File: config.mk
export PLATFORM = asap7
export DESIGN_NAME = alu_rv32i
export DESIGN_NICKNAME = d
export VERILOG_FILES = /design/src/rtl/alu_test_pkg.sv /design/src/rtl/alu_rv32i.sv
export SDC_FILE = /design/constraint.sdc
export NUM_CORES = 1
export LEC_CHECK = 0
export ABC_AREA = 0
export BUFFER_PORTS_ARGS = -buffer_cell BUFx2_ASAP7_75t_R
export CELL_PAD_IN_SITES_DETAIL_PLACEMENT = 0
export CELL_PAD_IN_SITES_GLOBAL_PLACEMENT = 1
export CORE_UTILIZATION = 48
export CORNER = WC
export DETAILED_ROUTE_END_ITERATION = 10
export GPL_ROUTABILITY_DRIVEN = 0
export MAX_ROUTING_LAYER = M5
export PLACE_DENSITY = 0.88
export SETUP_SLACK_MARGIN = 15.0
export SYNTH_ARGS = -nofsm -noshare
export SYNTH_HDL_FRONTEND = slang
export SYNTH_SLANG_ARGS = --single-unit
File: constraint.sdc
# times in ps, capacitances in fF
create_clock -name vclk -period 903
set_clock_uncertainty 15 [all_clocks]
set_input_delay 135.45 -clock vclk [all_inputs]
set_output_delay 135.45 -clock vclk [all_outputs]
set_load 0.5 [all_outputs]
File: src/rtl/alu_test_pkg.sv
// Shared definitions for the alu_test harness: ALU op codes, sequencer states,
// machine trap causes and the test vector record layout.
package alu_test_pkg;

  // op = {funct7[5], funct3}
  localparam logic [3:0] OP_ADD  = 4'b0000;
  localparam logic [3:0] OP_SUB  = 4'b1000;
  localparam logic [3:0] OP_SLL  = 4'b0001;
  localparam logic [3:0] OP_SLT  = 4'b0010;
  localparam logic [3:0] OP_SLTU = 4'b0011;
  localparam logic [3:0] OP_XOR  = 4'b0100;
  localparam logic [3:0] OP_SRL  = 4'b0101;
  localparam logic [3:0] OP_SRA  = 4'b1101;
  localparam logic [3:0] OP_OR   = 4'b0110;
  localparam logic [3:0] OP_AND  = 4'b0111;

  typedef enum logic [1:0] {
    ST_RUN  = 2'd0,
    ST_TRAP = 2'd1,
    ST_DONE = 2'd2
  } state_t;

  localparam logic [31:0] MCAUSE_MEI = 32'h8000_000B;
  localparam logic [31:0] MCAUSE_MSI = 32'h8000_0003;
  localparam logic [31:0] MCAUSE_MTI = 32'h8000_0007;

  typedef struct packed {
    logic [3:0]  op;
    logic [31:0] a;
    logic [31:0] b;
    logic [31:0] exp;
  } vec_t;

  function automatic logic [7:0] sat_inc8(input logic [7:0] v);
    return (v == 8'hFF) ? v : v + 8'd1;
  endfunction

endpackage

File: src/rtl/alu_rv32i.sv
// Combinational RV32I integer ALU. Shifts take the low log2(XLEN) bits of b;
// unknown op codes produce zero.
module alu_rv32i
  import alu_test_pkg::*;
#(
  parameter int XLEN = 32
) (
  input  logic [3:0]      op,
  input  logic [XLEN-1:0] a,
  input  logic [XLEN-1:0] b,
  output logic [XLEN-1:0] y
);

  localparam int SHW = $clog2(XLEN);

  logic [SHW-1:0] shamt;
  logic           lt_signed;
  logic           lt_unsigned;

  assign shamt       = b[SHW-1:0];
  assign lt_signed   = $signed(a) < $signed(b);
  assign lt_unsigned = a < b;

  always_comb begin
    y = '0;
    case (op)
      OP_ADD:  y = a + b;
      OP_SUB:  y = a - b;
      OP_SLL:  y = a << shamt;
      OP_SLT:  y = {{(XLEN-1){1'b0}}, lt_signed};
      OP_SLTU: y = {{(XLEN-1){1'b0}}, lt_unsigned};
      OP_XOR:  y = a ^ b;
      OP_SRL:  y = a >> shamt;
      OP_SRA:  y = $unsigned($signed(a) >>> shamt);
      OP_OR:   y = a | b;
      OP_AND:  y = a & b;
      default: y = '0;
    endcase
  end

endmodule

# Word-level counts from Yosys, hierarchy flattened
# Cells that the tools add are included.
# Widths: inputs -> output; s select.
[word_totals] in_bits=68 output_inout_bits=32 ff_bits=0 wordCells=21
[classes] bitwise_logic=3 n_reduce_logical=1 add_sub_neg=2 magnitude_cmp=2 n_mux=1 n_eq_ne=9 shifts=3
[ops] cell="$pmux 32 s10" n=1
[ops] cell="$lt 32x32->1" n=2
[ops] cell="$add 32x32->32" n=1
[ops] cell="$and 32x32->32" n=1
[ops] cell="$or 32x32->32" n=1
[ops] cell="$shl 32x5->32" n=1
[ops] cell="$shr 32x5->32" n=1
[ops] cell="$sshr 32x5->32" n=1
[ops] cell="$sub 32x32->32" n=1
[ops] cell="$xor 32x32->32" n=1
[ops] cell="$eq 4x3->1 const B" n=4
[ops] cell="$eq 4x2->1 const B" n=2
[ops] cell="$eq 4x4->1 const B" n=2
[ops] cell="$eq 4x1->1 const B" n=1
[ops] cell="$logic_not 4->1" n=1

# Longest topological paths before layout
# Gate-level depths: netlist of run 1.
[logic_depth] depth_word=2 depth_mapped=12 mapped_depth_nobuf=10

# Worst setup path after synthesis of run 1
# Ideal clock, no wire load.
[synth_timing] path_type="input to output" from="input b[0]" to="output y[22]" path_buffers=3 arrival_time_ps=648.7 required_time_ps=752.6 path_slack_ps=103.9 cell_stages=12 cell_sequence="BUFx6f -> BUFx6f -> BUFx3 -> AND2x2 -> FAx1 -> MAJx2 -> OA211x2 -> OA21x2 -> OA211x2 -> OR3x1 -> XNOR2x1 -> AO221x1"
[synth_via] elab_chain_len=2 word_cells_on_any_way=6 classes_between="add/sub: 2; shift: 3; mux: 1"
[synth_rtl] element="start, declared" line="alu_rv32i.sv:10" source="input logic [XLEN-1:0] b,"
[synth_rtl] element="$sub 32x32->32 (tied with other cells)" line="alu_rv32i.sv:28" source="OP_SUB: y = a - b;"
[synth_rtl] element="$pmux 32 s10 *" line="alu_rv32i.sv:26" source="case (op)"
[synth_rtl] element="end, declared" line="alu_rv32i.sv:11" source="output logic [XLEN-1:0] y"
# Every way passes the cells marked *; elsewhere a longest branch is shown, timed or not.

# Final worst setup path of run 1
[layout_timing] from="input a[0]" to="output y[22]"
[layout_via] elab_chain_len=2 word_cells_on_any_way=6 classes_between="add/sub: 2; shift: 3; mux: 1"
[layout_rtl] element="start, declared" line="alu_rv32i.sv:9" source="input logic [XLEN-1:0] a,"
[layout_rtl] element="$sub 32x32->32 (tied with other cells)" line="alu_rv32i.sv:28"
[layout_rtl] element="$pmux 32 s10 *" line="alu_rv32i.sv:26"
# Marks and branches as above.

==> out/qor.txt, run 1 <==
Post-CTS Hold Fix Bufs -> 0
Slowest cell on the critical path -> MAJx2
Leakage power total -> 1900 nW
Drt pass-1 iters -> 4
Max incr delay on CP -> 61 ps
CP Cell Sequence -> BUFx2 > INVx1 > AND2x2 > FAx1 > MAJx2 > OA211x2 > OA21x2 > OA211x2 > OR3x1 > XNOR2x1 > AO221x1 > BUFx2
Gr usage total -> 0.200
Chip width -> 20.6 um
Seq cells -> 0
Final instance area -> 170 um^2
PD cells -> 1130 nW/um^2
Warnings, synthesis -> 1
Cell accounting for the most synthesized area -> OA211x2
Gates resized, CTS repair -> 0
Max FO, Critical Path -> 7
Reg area -> 0 um^2
Vias per cell -> 9.89
Tightest Pin Transition -> 201 ps
Crit. Startpoint -> a[0]
Crit path max-delay family -> compound AO/OA/AOI/OAI gates
Most frequent cell after synthesis -> OA211x2
WL final -> 5740 um
Iter 0 DRT Violations -> 653
Synthesis-to-layout area growth -> 2.63%
Max-slew violations -> 0
Synth cell count leaders -> 173 x OA211x2, 151 x AO21x1, 132 x NAND2x1
Worst path depth -> 12
Finished Core Util -> 0.500
Clock buffer cells -> 0
Share of the synthesized area in the top cell type -> 0.122
Vias -> 17072
Setup violators final -> 0
# Max-Cap Violations -> 0
First-pass GRT wire length -> 8270 um
Fin. Hold Viols -> 0
Port bufs -> 100
Hold Crit Class -> in2out
Fmax -> 1.16 GHz
Critical Path RT -> 753 ps
Net Count, Synth -> 1658
Kind of critical path -> in2out
DRT antenna net count -> 0
WL/cell -> 3.32 um
Die height -> 20.6 um
Hold WS -> 380 ps
Slew margin rel. -> 0.371
RSZ-0062 raised after global routing -> false
Yosys cell types -> 46
HPWL after DPL -> 4670 um
# Post-CTS Setup Buffers -> 0
Critical Path AT -> 711 ps
Area of the die -> 423 um^2
Crit. End Element -> primary output
Sum Neg Setup Slack -> 0 ps
Placed Area -> 170 um^2
Largest net degree at the start of global routing -> 71
Fin crit period -> 862 ps
Core area -> 340 um^2
Fraction of layout cells with a size suffix above 1 -> 0.489
DRC viols -> 0
# diodes -> 0
Vias in the first global route -> 14048
Grt total ovfl -> 0
Row count -> 68
Fin nets -> 1663
Io pins -> 100
Area contributors post-synth -> OA211x2 12%, AO21x1 8.0%, NAND2x1 7.0%
Startpoint Class -> primary input
Final Cycle Share -> 0.954
Worst setup path endpoint -> y[22]
Syn Inst Count -> 1588
Synthesized cell area -> 166 um^2
Outcome -> finished, final reports clean
Initial Utilization -> 0.487
Sequential share of the synthesized area -> 0
Syn Area/Cell -> 0.104 um^2
Max IR drop VDD -> 268 uV
Critical path buffers and inverters -> 3
[per-stage QoR]
| step | power [mW] | setup WS, ps | instances |
|---|---|---|---|
| floorplan | 0.158 | 104 | 1588 |
| global route | 0.197 | 30.6 | 1727 |
| finish | 0.192 | 41.5 | 1727 |
| CTS | 0.189 | 50.1 | 1727 |
| detailed placement | 0.188 | 50.4 | 1727 |
| global placement | 0.187 | 56.1 | 1727 |
[cell usage in the layout, fill, tap and decap left out, drive strengths merged, types with 5 or more instances in the layout]
cell,synthesis,layout
AND2,127,127
AND3,61,61
AND4,30,30
AO21,151,151
AO211,12,12
AO22,5,5
AO221,37,37
AO31,14,14
AO32,14,14
AOI21,24,24
AOI211,22,22
AOI22,12,12
AOI221,5,5
BUF,138,141
INV,89,89
MAJ,48,48
NAND2,132,132
NAND3,5,5
NOR2,49,49
NOR3,7,7
OA21,112,112
OA211,173,173
OA22,11,11
OA31,8,8
OAI21,42,42
OAI22,8,8
OR2,37,37
OR3,87,87
OR4,27,27
OR5,5,5
XNOR2,53,53
XOR2,28,28
[worst min-delay path by stage]
stage | startpoint | end | slack [ps] | cells past startpoint
after global placement | op[1] | y[0] | 379 | 4
after CTS | op[1] | y[0] | 380 | 4
final | op[1] | y[0] | 380 | 4
after global routing | op[1] | y[0] | 384 | 4
after floorplan | b[25] | y[25] | 327 | 3
after detailed placement | op[1] | y[0] | 379 | 4
[cell families after synthesis]
family,after synthesis,synth area share
AOI/OAI and AO/OA,662,0.480
and+or+nand+nor,568,0.311
buffers and inverters,227,0.0890
adders and majority gates,50,0.0405
xor gates and xnor gates,81,0.0788
[per-layer routing]
| metal | part of all wire | routed length (um) | global-route usage | up-vias |
|---|---|---|---|---|
| M4 | 0.19 | 1090 | 0.0537 | 224 |
| M6 | 0 | 0 | - | 0 |
| M1 | - | - | - | 5945 |
| M7 | 0 | 0 | - | - |
| M5 | 0.042 | 242 | 0.0301 | 0 |
| M3 | 0.45 | 2610 | 0.304 | 1965 |
| M2 | 0.31 | 1790 | 0.357 | 8938 |
[where the power goes]
part | switching (mW) | internal (mW)
registers | 0 | 0
clock network | 0 | 0
logic | 0.101 | 0.0898
total | 0.101 | 0.0898
[cell type report]
| class | count | area (um^2) |
|---|---|---|
| fillers | 1951 | 170 |
| repair buffers | 141 | 11.2 |
| multi-input cells | 1361 | 151 |
| inverters | 89 | 3.97 |
| well taps | 136 | 3.97 |
No activity file was read; power rests on OpenSTA's default activity.
==> run 2: changes to the inputs <==
- BUFFER_PORTS_ARGS: -buffer_cell BUFx2_ASAP7_75t_R -> default
- CORE_UTILIZATION: 48 -> 50
- DONT_BUFFER_PORTS: default -> 1
- PLACE_DENSITY: 0.88 -> 0.87
==> run 2 against run 1 <==
  * Hold slack worse by 76 ps
  * Final cell count is 7.4% lower
  * Combinational power is 15% lower
  * Count of clock-buffer cells in the layout stayed put
  * Global-route usage is 0.23 points higher
  * Routed wire length is 2.2% lower
  * Non-clock buffer count is 125 lower
==> out/qor.txt, run 2 (synthesis gave the netlist of run 1 again) <==
Outcome -> finished, final reports clean
Row count -> 67
Initial Utilization -> 0.504
Clock buffer cells -> 0
Pint -> 81.8 uW
Setup violators final -> 0
CP Cell Sequence -> AND2x2 > FAx1 > INVx1 > MAJx2 > OA211x2 > OA21x2 > OA21x2 > OR3x1 > XNOR2x2 > AO221x1
Vias -> 16309
Post-Place Cells -> 1600
Startpoint Class -> primary input
# Post-CTS Setup Buffers -> 0
Reg area -> 0 um^2
WL/cell -> 3.51 um
Area occupied by multi-input gates -> 151 um^2
Grt total ovfl -> 0
Post-CTS Hold Fix Bufs -> 0
# fillers -> 1809
Iter 0 DRT Violations -> 626
Max incr delay on CP -> 69 ps
Port bufs -> 0
Max FO, Critical Path -> 161
Fin nets -> 1538
Io pins -> 100
DRT antenna net count -> 0
Fin crit period -> 834 ps
Slew margin rel. -> 0.281
Vias per cell -> 10.2
Chip width -> 20.2 um
Kind of critical path -> in2out
HPWL after DPL -> 4450 um
DRC viols -> 0
# Max-Cap Violations -> 0
Clock share of power -> 0
Slowest cell on the critical path -> AND2x2
Flop pwr share -> 0
Most used cell along the critical path -> OA21x2
Drt pass-1 iters -> 5
Sum Neg Setup Slack -> 0 ps
Max-slew violations -> 0
Net load switching power -> 79.3 uW
Crit. End Element -> primary output
Largest net degree at the start of global routing -> 162
Max IR drop VDD -> 262 uV
Critical Path AT -> 684 ps
Vias in the first global route -> 13389
Critical Path RT -> 753 ps
Fraction of layout cells with a size suffix above 1 -> 0.445
Most frequent cells in the layout -> 173 x OA211x2, 151 x AO21x1, 132 x NAND2x1
Hold Crit Class -> in2out
Combinational share of power -> 1.000
Synthesis-to-layout area growth -> -3.38%
Gates resized, CTS repair -> 0
Fin. Hold Viols -> 0
Final Cycle Share -> 0.924
Commonest non-fill, non-tap cell in the layout -> OA211x2
Critical path buffers and inverters -> 1
Crit. Startpoint -> b[0]
Area of the die -> 408 um^2
# diodes -> 0
Seq cells -> 0
Net Sw Frac -> 0.487
Tightest Pin Transition -> 230 ps
Die height -> 20.2 um
RSZ-0062 raised after global routing -> false
Fmax -> 1.20 GHz
Crit path max-delay family -> compound AO/OA/AOI/OAI gates
Leakage power total -> 1740 nW
Core area -> 328 um^2
Min-delay src -> b[4]
Final non-filler cell total -> 1600
WL final -> 5610 um
Gr usage total -> 0.202
First-pass GRT wire length -> 7970 um
PD cells -> 1020 nW/um^2
run 2: changes by cell type in the layout (fill, tap and decap cells not counted):
| cell | before | now |
|---|---|---|
| BUFx6f | 8 | 0 |
| BUFx2 | 120 | 11 |
| BUFx3 | 9 | 4 |
| BUFx5 | 4 | 1 |
run 2: through the flow:
step | hold slack, ps | total power, mW | setup WS (ps) | cell area, um^2 | util
after CTS | 304 | 0.159 | 107 | 160 | 0.487
final | 304 | 0.163 | 69.0 | 160 | 0.487
after global routing | 305 | 0.167 | 66.5 | 160 | 0.487
after detailed placement | 304 | 0.159 | 109 | 160 | 0.487
after floorplan | 327 | 0.158 | 104 | 166 | -
after global placement | 304 | 0.158 | 115 | 160 | 0.487
run 2: cell type report:
class / count / share of cell area
repair buffers: 16 / 0.00793
multi-input cells: 1361 / 0.943
well taps: 134 / 0.0244
inverters: 89 / 0.0248
run 2: per-layer routing:
metal	up-vias	wire length (um)	GRT usage
M7	-	0	-
M1	5696	-	-
M4	196	1120	0.0742
M2	8596	1750	0.354
M6	0	0	-
M5	0	158	0.0200
M3	1821	2580	0.306
run 2: path summary, 6_finish.rpt:
kind / to / slack [ps] / depth (start not counted)
max: y[22] / 69 / 10
min: y[1] / 304 / 1
run 2: power by group through the flow:
| stage | Sequential [mW] | Combinational [mW] | Clock (mW) |
|---|---|---|---|
| 5_1_grt | 0 | 0.167 | 0 |
| 3_5_place_dp | 0 | 0.159 | 0 |
| 6_report | 0 | 0.163 | 0 |
| 4_1_cts | 0 | 0.159 | 0 |
| 3_3_place_gp | 0 | 0.158 | 0 |
| 2_1_floorplan | 0 | 0.158 | 0 |
==> run 3: changes to the inputs <==
- RECOVER_POWER: default -> 50
==> run 3 against run 2 <==
  * Flip-flop and latch count stayed put
  * Global-route usage unchanged
  * Via count is essentially flat
  * Final cell count stayed put
  * Design area hardly changed
  * Sequential share of layout area unchanged
  * Count of clock-buffer cells in the layout unchanged
  * Combinational power is essentially flat
  * Critical endpoint unchanged
  * Largest cell class unchanged
  * Largest power group unchanged
==> out/qor.txt, run 3 (synthesis gave the netlist of run 1 again) <==
Net Sw Frac -> 0.487
# Post-CTS Setup Buffers -> 0
Tightest Pin Transition -> 230 ps
Gates resized, CTS repair -> 0
Worst path depth -> 10
Startpoint Class -> primary input
Outcome -> finished, final reports clean
Die height -> 20.2 um
Clock buffer cells -> 0
Sum Neg Setup Slack -> 0 ps
Port bufs -> 0
Core area -> 328 um^2
Vias -> 16296
Most frequent cells in the layout -> 173 x OA211x2, 151 x AO21x1, 132 x NAND2x1
Synthesis-to-layout area growth -> -3.41%
Pint -> 81.7 uW
Net load switching power -> 79.3 uW
Chip width -> 20.2 um
Combinational share of power -> 1.000
Row count -> 67
CP Cell Sequence -> AND2x2 > FAx1 > INVx1 > MAJx2 > OA211x2 > OA21x2 > OA21x2 > OR3x1 > XNOR2x2 > AO221x1
Crit path max-delay family -> compound AO/OA/AOI/OAI gates
Vias in the first global route -> 13389
Seq cells -> 0
Critical Path RT -> 753 ps
Finished Core Util -> 0.487
Post-Place Cells -> 1600
Max FO, Critical Path -> 161
Drt pass-1 iters -> 5
Most used cell along the critical path -> OA21x2
Initial Utilization -> 0.504
Largest net degree at the start of global routing -> 162
HPWL after DPL -> 4450 um
Post-CTS Hold Fix Bufs -> 0
Slew margin rel. -> 0.281
Fmax -> 1.20 GHz
DRT antenna net count -> 0
Commonest non-fill, non-tap cell in the layout -> OA211x2
Iter 0 DRT Violations -> 626
Max incr delay on CP -> 69 ps
Fin crit period -> 834 ps
Flop pwr share -> 0
First-pass GRT wire length -> 7970 um
WL final -> 5610 um
Crit. End Element -> primary output
Kind of critical path -> in2out
Critical Path AT -> 684 ps
Worst setup path endpoint -> y[22]
RSZ-0062 raised after global routing -> false
Max-slew violations -> 0
Max IR drop VDD -> 262 uV
Grt total ovfl -> 0
Reg area -> 0 um^2
DRC viols -> 0
Fin. Hold Viols -> 0
Vias per cell -> 10.2
Fraction of layout cells with a size suffix above 1 -> 0.445
Final Cycle Share -> 0.924
Critical path buffers and inverters -> 1
Hold Crit Class -> in2out
Final non-filler cell total -> 1600
Setup violators final -> 0
Area of the die -> 408 um^2
Gr usage total -> 0.202
Leakage power total -> 1740 nW
Io pins -> 100
WL/cell -> 3.51 um
Crit. Startpoint -> b[0]
# diodes -> 0
Fin nets -> 1538
Total power -> 163 uW
PD cells -> 1020 nW/um^2
# Max-Cap Violations -> 0
Slowest cell on the critical path -> AND2x2
Clock share of power -> 0
-- run 3: worst min-delay path by stage --
stage / startpoint / slack [ps] / end / cells after the start
global route: b[4] / 305 / y[1] / 1
global placement: b[4] / 304 / y[1] / 1
CTS: b[4] / 304 / y[1] / 1
floorplan: b[25] / 327 / y[25] / 3
finish: b[4] / 304 / y[1] / 1
detailed placement: b[4] / 304 / y[1] / 1
-- run 3: final cells by class --
class	count	area (um^2)
fill	1811	168
inverter	89	3.97
timing repair buffer	16	1.22
tap	134	3.91
multi-input combinational	1361	151
-- run 3: per-layer routing --
metal  wire [um]  up-vias  share of wire  global-route usage
M1             -     5696              -                   -
M7             0        -              0                   -
M4          1130      172           0.20              0.0742
M5           157        0          0.028              0.0200
M6             0        0              0                   -
M2          1750     8596           0.31               0.354
M3          2580     1832           0.46               0.306
-- run 3: metrics by stage --
stage / hold slack (ps) / worst slack (ps) / cell area [um^2]
2_1_floorplan: 327 / 104 / 166
3_3_place_gp: 304 / 115 / 160
3_5_place_dp: 304 / 109 / 160
4_1_cts: 304 / 107 / 160
5_1_grt: 305 / 66.5 / 160
6_report: 304 / 69.0 / 160
-- run 3: power by group through the flow --
stage | combinational, mW | sequential, mW | clock (mW)
5_1_grt | 0.167 | 0 | 0
4_1_cts | 0.159 | 0 | 0
3_5_place_dp | 0.159 | 0 | 0
2_1_floorplan | 0.158 | 0 | 0
3_3_place_gp | 0.158 | 0 | 0
6_report | 0.163 | 0 | 0
